## src/rtl/snake_body_walker.sv

```systemverilog
// Walks the snake body direction stream from the head toward the tail, rebuilding
// each segment coordinate and reporting the first segment that lands on the query cell.
module snake_body_walker #(
  parameter int WIDTH    = 2,
  parameter int DEPTH    = 220,
  parameter int X_BITS   = 5,
  parameter int Y_BITS   = 4,
  parameter int LEN_BITS = 8
) (
  input  logic                clk,
  input  logic                rst_n,
  input  logic                start,
  input  logic [X_BITS-1:0]   head_x,
  input  logic [Y_BITS-1:0]   head_y,
  input  logic [LEN_BITS-1:0] length,
  input  logic [X_BITS-1:0]   query_x,
  input  logic [Y_BITS-1:0]   query_y,
  input  logic                dir_valid,
  input  logic [WIDTH-1:0]    dir,
  output logic                dir_ready,
  output logic                busy,
  output logic                seg_valid,
  output logic [X_BITS-1:0]   seg_x,
  output logic [Y_BITS-1:0]   seg_y,
  output logic                done,
  output logic                hit,
  output logic [LEN_BITS-1:0] hit_index
);

  localparam logic [WIDTH-1:0]    DIR_UP    = WIDTH'(0);
  localparam logic [WIDTH-1:0]    DIR_RIGHT = WIDTH'(1);
  localparam logic [WIDTH-1:0]    DIR_DOWN  = WIDTH'(2);
  localparam logic [LEN_BITS-1:0] MAX_LEN   = LEN_BITS'(DEPTH);

  typedef enum logic [1:0] {
    IDLE = 2'd0,
    HEAD = 2'd1,
    WALK = 2'd2,
    DONE = 2'd3
  } state_t;

  state_t state_reg, state_next;

  logic [X_BITS-1:0]   seg_x_reg, step_x;
  logic [Y_BITS-1:0]   seg_y_reg, step_y;
  logic [X_BITS-1:0]   query_x_reg;
  logic [Y_BITS-1:0]   query_y_reg;
  logic [LEN_BITS-1:0] remain_reg, index_reg, hit_index_reg, len_clamped;
  logic                seg_valid_reg, hit_reg;
  logic                start_accept, consume, last_code;

  assign start_accept = (state_reg == IDLE) && start;
  assign consume      = (state_reg == WALK) && dir_valid;
  assign last_code    = (remain_reg == LEN_BITS'(1));
  assign len_clamped  = (length > MAX_LEN) ? MAX_LEN : length;

  // Each code records how the snake entered a segment, so walking tailward steps the opposite way.
  always_comb begin
    step_x = seg_x_reg;
    step_y = seg_y_reg;
    case (dir)
      DIR_UP:    step_y = seg_y_reg + Y_BITS'(1);
      DIR_RIGHT: step_x = seg_x_reg - X_BITS'(1);
      DIR_DOWN:  step_y = seg_y_reg - Y_BITS'(1);
      default:   step_x = seg_x_reg + X_BITS'(1);
    endcase
  end

  always_ff @(posedge clk or negedge rst_n) begin
    if (!rst_n) begin
      state_reg <= IDLE;
    end else begin
      state_reg <= state_next;
    end
  end

  always_comb begin
    state_next = state_reg;
    busy       = 1'b0;
    dir_ready  = 1'b0;
    done       = 1'b0;
    case (state_reg)
      IDLE: begin
        if (start) state_next = HEAD;
      end
      HEAD: begin
        busy       = 1'b1;
        state_next = (remain_reg == '0) ? DONE : WALK;
      end
      WALK: begin
        busy      = 1'b1;
        dir_ready = 1'b1;
        if (dir_valid && last_code) state_next = DONE;
      end
      default: begin
        done       = 1'b1;
        state_next = IDLE;
      end
    endcase
  end

  // Hit is evaluated on the value being loaded into seg, so it is current in the same cycle seg_valid is.
  always_ff @(posedge clk or negedge rst_n) begin
    if (!rst_n) begin
      seg_x_reg     <= '0;
      seg_y_reg     <= '0;
      seg_valid_reg <= 1'b0;
      query_x_reg   <= '0;
      query_y_reg   <= '0;
      remain_reg    <= '0;
      index_reg     <= '0;
      hit_reg       <= 1'b0;
      hit_index_reg <= '0;
    end else if (start_accept) begin
      seg_x_reg     <= head_x;
      seg_y_reg     <= head_y;
      seg_valid_reg <= 1'b1;
      query_x_reg   <= query_x;
      query_y_reg   <= query_y;
      remain_reg    <= len_clamped;
      index_reg     <= '0;
      hit_reg       <= (head_x == query_x) && (head_y == query_y);
      hit_index_reg <= '0;
    end else if (consume) begin
      seg_x_reg     <= step_x;
      seg_y_reg     <= step_y;
      seg_valid_reg <= 1'b1;
      remain_reg    <= remain_reg - LEN_BITS'(1);
      index_reg     <= index_reg + LEN_BITS'(1);
      if (!hit_reg && (step_x == query_x_reg) && (step_y == query_y_reg)) begin
        hit_reg       <= 1'b1;
        hit_index_reg <= index_reg + LEN_BITS'(1);
      end
    end else begin
      seg_valid_reg <= 1'b0;
    end
  end

  assign seg_x     = seg_x_reg;
  assign seg_y     = seg_y_reg;
  assign seg_valid = seg_valid_reg;
  assign hit       = hit_reg;
  assign hit_index = hit_index_reg;

endmodule

```

## config.mk

```make
export PLATFORM = asap7
export DESIGN_NAME = snake_body_walker
export DESIGN_NICKNAME = d
export VERILOG_FILES = /design/src/rtl/snake_body_walker.sv
export SDC_FILE = /design/constraint.sdc
export NUM_CORES = 1
export LEC_CHECK = 0
export BUFFER_PORTS_ARGS = -buffer_cell BUFx2_ASAP7_75t_R
export CORE_AREA = 1 1 11.5 11.7
export CORNER = TC
export DETAILED_ROUTE_END_ITERATION = 8
export DIE_AREA = 0 0 12.5 12.7
export HOLD_SLACK_MARGIN = 12.0
export PLACE_DENSITY = 0.71
export SLEW_MARGIN = 15
export SYNTH_ARGS = -nofsm -noshare
export SYNTH_HDL_FRONTEND = slang
export SYNTH_SLANG_ARGS = --single-unit
```

## constraint.sdc

```tcl
# times in ps, capacitances in fF
create_clock -name clk -period 330 [get_ports clk]
set_input_delay 16.5 -clock clk [delete_from_list [all_inputs] [get_ports clk]]
set_output_delay 16.5 -clock clk [all_outputs]
set_load 2 [all_outputs]
```

* Word level (Yosys, flattened, before mapping)
Index checks and enable logic that the tools add are counted.
Storage, ports and cells: flip-flop bits (word level) 46, input port bits 32, output and inout bits 22, logic and storage cells 71
Operators by class: $add $sub $neg 6, $lt $le $gt $ge 1, equality and inequality tests 11, multiplexer cells 26, reductions and logical operators 17
Operator list (count):
- 8-bit 2-to-1 mux | 8
- 5-bit equality test | 2
- 5-bit 2-to-1 mux | 2
- 5-bit case mux with 2 select lines | 1
- 1-bit 2-to-1 mux | 9
- 8-bit by 1-bit adder with 8-bit output, second input constant | 1
- 4-bit equality test | 2
- 8-bit by 1-bit equality test with 1-bit output, second input constant | 1
- 8-bit greater-than comparator, second input constant | 1
- 8-bit logical NOT | 1
- 4-bit 2-to-1 mux | 2
- 4-bit case mux with 2 select lines | 1
- 8-bit by 1-bit subtractor with 8-bit output, second input constant | 1
- 1-bit logical AND | 6
- 2-bit case mux with 3 select lines | 1
- 5-bit by 1-bit adder with 5-bit output, second input constant | 1
- 5-bit by 1-bit subtractor with 5-bit output, second input constant | 1
- 4-bit by 1-bit adder with 4-bit output, second input constant | 1
- 2-bit by 1-bit equality test with 1-bit output, second input constant | 2
- 2-bit equality test, second input constant | 2
- 2-bit logical NOT | 2
- 2-bit 2-to-1 mux | 2
- 2-bit AND reduction | 2
- 2-bit nonzero test | 2
- 6 further kinds | 7

* Longest topological paths before layout
Gate-level depths: netlist of the first run.
depth after elaboration 9, depth in mapped cells 11, depth with buffers taken out 10

* Worst setup path after synthesis of the first run
OpenSTA, ideal clock, no wires.
path type flip-flop to flip-flop, from register seg_x_reg[1] (netlist: seg_x[1]), to register hit_reg (netlist: hit), library setup time 22.8 ps, data arrival time 366.5 ps, required time 307.2 ps, slack -59.3 ps, stages on the path, launching flop included 11, path buffers 1, clock period less this slack 389.3 ps, cells stage by stage DFFASRHQNx1 INVx1 FAx1 INVx1 AO21x1 XNOR2x1 OR4x1 OR5x1 BUFx6f OA211x2 AOI21x1
On the way: longest elaborated chain between the ends 7, elaborated cells on any way between the ends 8, classes of those cells add/sub (2); eq/ne (1); mux (1); reduce/logical (4)
RTL lines:
- from (decl) | RTL line 44 | logic [X_BITS-1:0] seg_x_reg, step_x;
- from (signal assigned) | RTL line 125 | seg_x_reg <= step_x;
- 5-bit by 1-bit adder with 5-bit output or 5-bit by 1-bit subtractor with 5-bit output (tied branches) | RTL line 65, 63
- 5-bit case mux with 2 select lines * | RTL line 61 | case (dir)
- 5-bit equality test * | RTL line 130 | if (!hit_reg && (step_x == query_x_reg) && (step_y == query_y_reg)) begin
- 1-bit logical AND * (2 in series) | RTL line 130
- 2-bit nonzero test (no source line) *
- 2-bit AND reduction (no source line) *
- to (signal assigned) | RTL line 122 | hit_reg <= (head_x == query_x) && (head_y == query_y);
- to (decl) | RTL line 49 | logic seg_valid_reg, hit_reg;
Every way passes the cells marked *; elsewhere a longest branch is shown, timed or not. A chain may end at the register's enable or synchronous reset.

* Worst setup path in the final report of the first run
from register seg_x_reg[0] (netlist: seg_x[0]), to register hit_index_reg[7] (netlist: hit_index[7])
On the way: longest elaborated chain between the ends 7, elaborated cells on any way between the ends 8, classes of those cells add/sub (2); eq/ne (1); mux (1); reduce/logical (4)
RTL lines:
- 5-bit by 1-bit adder with 5-bit output or 5-bit by 1-bit subtractor with 5-bit output (tied branches) | RTL line 65, 63
- 5-bit case mux with 2 select lines * | RTL line 61
- 5-bit equality test * | RTL line 130
- 1-bit logical AND * (2 in series) | RTL line 130
- 2-bit nonzero test (no source line) *
- 2-bit AND reduction (no source line) *
- to (signal assigned) | RTL line 132 | hit_index_reg <= index_reg + LEN_BITS'(1);
- to (decl) | RTL line 48 | logic [LEN_BITS-1:0] remain_reg, index_reg, hit_index_reg, len_clamped;
Marks and branches as above.

==> reports/results.tsv, run 1 <==
metric	value	unit
status	complete, but fails checks	
violated checks	negative setup slack	
#FFs+latches synth	46	
WS Path Type	reg2reg	
final hold vios	0	
Remaining Overflow, GRT	0	
die height	12.7	µm
area of the multi-input gates	22.5	µm²
# placed instances	485	
maximum vdd drop	6.17	mV
setup TNS	-373	ps
Lkg Pwr	0.0413	µW
vias in the first global route	3223	
num rows	39	
Resized cells post-CTS	0	
clock buffer depth	2	
Synth Cell Area	42.5	µm²
clock network power share	8.5	%
Num CTS Buffers	5	
asr flop ratio synth	100	%
fill count	594	
buffers added on ports	53	
Vias	3395	
relative slew slack	33.8	%
Final setup viols	9	
sequential share of the synthesized area	41.0	%
TritonCTS sink count	46	
RSZ-0062 raised after global routing	yes	
Pwr Density	15600	nW/µm²
fin crit share	113	%
Starting Density	38.7	%
CP Data Arrival Time	430	ps
crit path max fanout	9	
CTS tree	built	
distinct cell type count after synthesis	32	
initial DRC count	98	
Final WS setup	-44.1	ps
prevailing post-synth register cell	DFFASRHQNx1	
critical path endpoint category	register	
Mapped Cells	297	
Syn-to-layout area delta	34.4	%
fmax	2670	MHz
Slew @ Worst Pin	212	ps
XOR/XNOR share of the synthesized area	13.0	%
Die W	12.5	µm
wire per inst	1.61	µm
dpl hpwl	647	µm
synth warn	1	
Avg Inst Size Synth	0.143	µm²
CTS HTree Levels	2	
insertion delay to the later sink of the worst-skew pair	57	ps
Final min period	374	ps
Sequential Power Share	30.9	%
largest net degree at the start of global routing	47	
HP Class	in2async	
clock slew seen by the registers of the worst setup and hold paths	44	ps
Routed Antenna Nets	0	
FF-to-FF Start	seg_x[0]$_DFFE_PN0P_	
CP max stage delay	73	ps
main combinational cell family by area after synthesis	simple AND/OR/NAND/NOR gates	
top-level I/O count	54	
P_int	532	µW
first-pass GRT wire length	1.49	mm
complex-gate fraction of the synthesized area	18.4	%
Worst Skew	7.01	ps
max cap viols	0	
Adder-Cell Fraction of Synth Area	0.961	%
final net count	512	
final hold slack	9.59	ps
CP max stage cell	DFFASRHQNx1	
layout cell share with drive strength beyond 1	48.9	%
die footprint	159	µm²
Area contributors post-synth	DFFASRHQNx1 (41%), AO21x1 (5.6%), XNOR2x2 (5.3%), XOR2x2 (5.3%), AND3x1 (4.3%)	
Switching Fraction	40.2	%
root buffer cell	BUFx2	
core area	110	µm²
aggregate routed wire length	899	µm
Psw	357	µW
top cell type's share of synthesized area	41.0	%
cells along the critical path	INVx2 > FAx1 > INVx1 > AO21x1 > XNOR2x1 > OR4x1 > OR5x1 > BUFx6f > OA211x2 > AO21x2	
startpoint types	register	
max-slew violations	0	
GP Congestion	0.539	
DRC viols	0	
DRT Pass-1 Iters	3	
Reg area	17.4	µm²
CP Launch Point	seg_x[0]$_DFFE_PN0P_	
Worst Path Required	386	ps
Synth area leader	DFFASRHQNx1	
Simple-Gate Fraction of Synth Area	20.1	%
non-filler cells, final	557	
vias per cell	6.10	
combinational share of power	60.5	%
# diodes	0	
GRT Util Overall	7.01	%
## layout by cell type (no fill, tap or decap), drive strengths merged
cell,synthesis,final
AND2,14,14
AND3,21,21
AND4,5,5
AO21,36,36
AO221,5,5
AO32,8,8
AO33,1,1
AOI21,3,3
BUF,13,147
DFFASRHQN,46,46
FA,2,2
INV,33,35
NAND2,12,12
NOR2,15,15
OA21,5,5
OA211,10,10
OAI21,6,6
OR2,8,8
OR3,11,11
OR4,7,7
OR5,1,1
TIEHI,1,46
XNOR2,20,21
XOR2,14,14
## timing repair
item	4_1_cts	5_1_grt
endpoints found under the hold margin	74	0
pin swaps	7	1
hold buffers	62	0
setup endpoints to repair	9	9
gates cloned	1	0
setup buffers	1	0
## final timing paths
check	to	cells past startpoint	slack, ps
worst max-delay path	hit_index[7]$_DFFE_PN0P_	10	-44
worst min-delay path	query_y_reg[3]$_DFFE_PN0P_	2	10
worst max register to register	hit_index[7]$_DFFE_PN0P_	10	-44
worst min register to register	index_reg[7]$_DFFE_PN0P_	1	68
max in group asynchronous	query_y_reg[1]$_DFFE_PN0P_	2	277
min in group clk	remain_reg[6]$_DFFE_PN0P_	4	15
## per-stage QoR
stage	total power, µW	cell area [µm²]	utilization, %	setup slack, ps
floorplan	665	44.5	-	-43.5
global placement	771	51.7	47.1	-35.1
detailed placement	776	51.7	47.1	-41.1
CTS	893	57.1	52.0	-43.7
global route	926	57.1	52.0	-51.5
finish	890	57.1	52.0	-44.1
## cells by family (layout without fill, tap and decap cells)
kind of cell,count (synthesis),in the layout
buf+inv,46,182
xor+xnor,34,35
simple gates,94,94
fa+ha+maj,2,2
other cells,1,46
flops,46,46
compound gates,74,74
## synthesized netlist by cell type (all sizes together), types with 8 or more instances
library cell / count
AND2: 14
AND3: 21
AO21: 36
AO32: 8
BUF: 13
DFFASRHQN: 46
INV: 33
NAND2: 12
NOR2: 15
OA211: 10
OR2: 8
OR3: 11
XNOR2: 20
XOR2: 14
## layout make-up
cell class	count	share of cell area (%)
multi-input cells	205	39.4
flip-flops and latches	46	30.5
repair buffers	141	18.8
well taps	78	3.98
tie cells	46	3.52
inverters	33	2.76
clock buffers	6	0.766
clock inverters	2	0.281
## metal layers
layer / wire, µm / GRT usage [%] / vias to the layer above
M6: 0 / 0 / 0
M1: - / - / 1319
M3: 453 / 14.1 / 194
M7: 0 / 0 / -
M5: 15 / 1.08 / 0
M4: 90 / 2.31 / 27
M2: 338 / 16.8 / 1855
## power groups by stage
stage | registers (µW) | logic (µW) | clock network, µW
floorplan | 278 | 387 | 0
global placement | 278 | 493 | 0
detailed placement | 280 | 497 | 0
CTS | 275 | 539 | 78.5
global route | 280 | 565 | 81.5
finish | 275 | 539 | 76.0
## worst max-delay path, delay by kind of cell (launching register included)
| family | cells | cell delay [ps] |
|---|---|---|
| AOI/OAI and AO/OA | 3 | 84 |
| and+or+nand+nor | 2 | 83 |
| DFF | 1 | 73 |
| buffers and inverters | 3 | 57 |
| adders and majority gates | 1 | 52 |
| xor gates and xnor gates | 1 | 21 |
No activity file was read; power rests on OpenSTA's default activity.
==> run 2, diff against run 1 <==
- CORE_AREA: 1 1 11.5 11.7 -> 1 1 9.6 14
- DIE_AREA: 0 0 12.5 12.7 -> 0 0 10.6 15
==> run 2 against run 1 <==
  * The run still ends with negative setup slack unresolved
  * Combinational power shrank 2%
  * Clock-buffer cell count unchanged
  * Sequential cell count unchanged
  * Largest power group unchanged
  * Cell count grew 1.6%
  * Critical path type unchanged
  * Worst setup slack gained 1.6 ps
  * Global-route usage up 0.27 points
  * Fmax grew 0.44%
  * Design area up 0.28%
  * Power fell by 0.39%
  * Sequential share of layout area decreased by 0.086 points
  * Register-to-register slack improved by 2 ps
==> reports/results.tsv, run 2 (synthesis results as in run 1) <==
metric	value	unit
Reg2Reg Setup Slack	-42	ps
Finished Core Util	52.9	%
CP Launch Point	seg_x[1]$_DFFE_PN0P_	
largest net degree at the start of global routing	46	
final hold slack	13.5	ps
dpl hpwl	665	µm
FF-to-FF Start	seg_x[1]$_DFFE_PN0P_	
Resized cells post-CTS	0	
TritonCTS sink count	46	
clock buffer depth	2	
relative slew slack	36.7	%
pre-CTS setup slack	-43.9	ps
clock network power share	9.6	%
Worst Path Required	385	ps
final net count	506	
Final WS setup	-42.4	ps
P_int	533	µW
GP Congestion	0.547	
most common cell after layout, fill and taps aside	BUFx2	
Starting Density	39.2	%
cells along the critical path	INVx2 > FAx1 > INVx1 > AO21x1 > XNOR2x1 > OR4x1 > OR5x1 > BUFx6f > OA211x2 > AO21x2	
critical path endpoint category	register	
vias per cell	5.93	
combinational share of power	59.3	%
Switching Fraction	39.8	%
Num CTS Buffers	5	
startpoint types	register	
aggregate routed wire length	923	µm
maximum vdd drop	4.03	mV
Syn-to-layout area delta	34.8	%
first-pass GRT wire length	1.50	mm
CP Capture Point	hit_index[5]$_DFFE_PN0P_	
buffers added on ports	53	
Routed Antenna Nets	0	
Slew @ Worst Pin	203	ps
CTS tree	built	
most frequent cells in the layout	BUFx2 (106), DFFASRHQNx1 (46), TIEHIx1 (46)	
RSZ-0062 raised after global routing	yes	
CP top delay family	compound AO/OA/AOI/OAI gates	
num rows	47	
setup TNS	-357	ps
Critical Path Stages	10	
crit path max fanout	9	
# diodes	0	
Die W	10.6	µm
wire per inst	1.63	µm
core area	108	µm²
Worst Skew	4.03	ps
insertion delay to the later sink of the worst-skew pair	58	ps
worst r2r dst	hit_index[5]$_DFFE_PN0P_	
layout cell share with drive strength beyond 1	48.1	%
root buffer cell	BUFx4	
CTS HTree Levels	2	
HP Class	in2reg	
WS Path Type	reg2reg	
clock slew seen by the registers of the worst setup and hold paths	26	ps
CP max stage delay	68	ps
Lkg Pwr	0.0413	µW
initial DRC count	48	
fin crit share	113	%
Pwr Density	15500	nW/µm²
max-slew violations	0	
Sequential Power Share	31.1	%
CP Data Arrival Time	427	ps
die footprint	159	µm²
DRC viols	0	
status	complete, but fails checks	
Remaining Overflow, GRT	0	
Vias	3355	
vias in the first global route	3303	
# placed instances	504	
GRT Util Overall	7.28	%
Final min period	372	ps
R2R cell count	10	
Final setup viols	9	
violated checks	negative setup slack	
DRT Pass-1 Iters	4	
worst path bufs/invs	3	
non-filler cells, final	566	
max cap viols	0	
fmax	2690	MHz
die height	15	µm
final hold vios	0	
CP max stage cell	DFFASRHQNx1	
top-level I/O count	54	
Psw	353	µW
[run 2: cell types whose count changed in the layout (fill, tap and decap cells not counted), sizes merged]
cell / delta
INV: -1
BUF: -6
[run 2: stage by stage]
stage / cell area [µm²] / power [µW]
6_report: 57.3 / 886
2_1_floorplan: 44.5 / 665
4_1_cts: 56.9 / 886
5_1_grt: 57.3 / 921
3_3_place_gp: 52.4 / 775
3_5_place_dp: 52.4 / 780
[run 2: repair_timing]
item	CTS	global route
setup endpoints to repair	9	9
pin swaps	8	1
hold endpoints to repair	74	3
hold buffers	49	3
setup buffers	1	1
cloned	1	0
[run 2: final cells by class]
class	count	area [µm²]
fillers	576	51.0
multi-input cells	205	22.5
flip-flops and latches	46	17.4
repair buffers	135	10.3
well taps	94	2.74
tie cells	46	2.01
inverters	33	1.57
clock buffers	6	0.583
clock inverters	1	0.0875
[run 2: power by group through the flow]
stage	clock network (µW)	logic [µW]	registers (µW)
2_1_floorplan	0	387	278
3_3_place_gp	0	498	277
3_5_place_dp	0	502	279
4_1_cts	86.8	523	276
5_1_grt	91.4	550	279
6_report	85.3	526	275
[run 2: per-layer routing]
layer | part of all wire, % | track usage [%] | routed length (µm) | up-vias
M7 | 0 | 0 | 0 | -
M3 | 55 | 16.3 | 505 | 197
M4 | 9.5 | 2.20 | 88 | 27
M2 | 32 | 14.5 | 295 | 1826
M1 | - | - | - | 1305
M5 | 3.6 | 2.16 | 33 | 0
M6 | 0 | 0 | 0 | 0
[run 2: worst min path at each step]
stage	from	to	slack [ps]	cells past startpoint
after floorplan	rst_n	hit$_DFFE_PN0P_	-5	0
after global placement	query_y[0]	query_y_reg[0]$_DFFE_PN0P_	44	2
after detailed placement	query_x[0]	query_x_reg[0]$_DFFE_PN0P_	44	2
after CTS	query_x[0]	query_x_reg[0]$_DFFE_PN0P_	12	4
after global routing	query_x[0]	query_x_reg[0]$_DFFE_PN0P_	12	4
final	query_x[0]	query_x_reg[0]$_DFFE_PN0P_	14	4
[run 2: tightest hold or removal path: cells and delay by family]
| kind | cells | cell delay [ps] |
|---|---|---|
| buf+inv | 3 | 52 |
| compound gates | 1 | 20 |
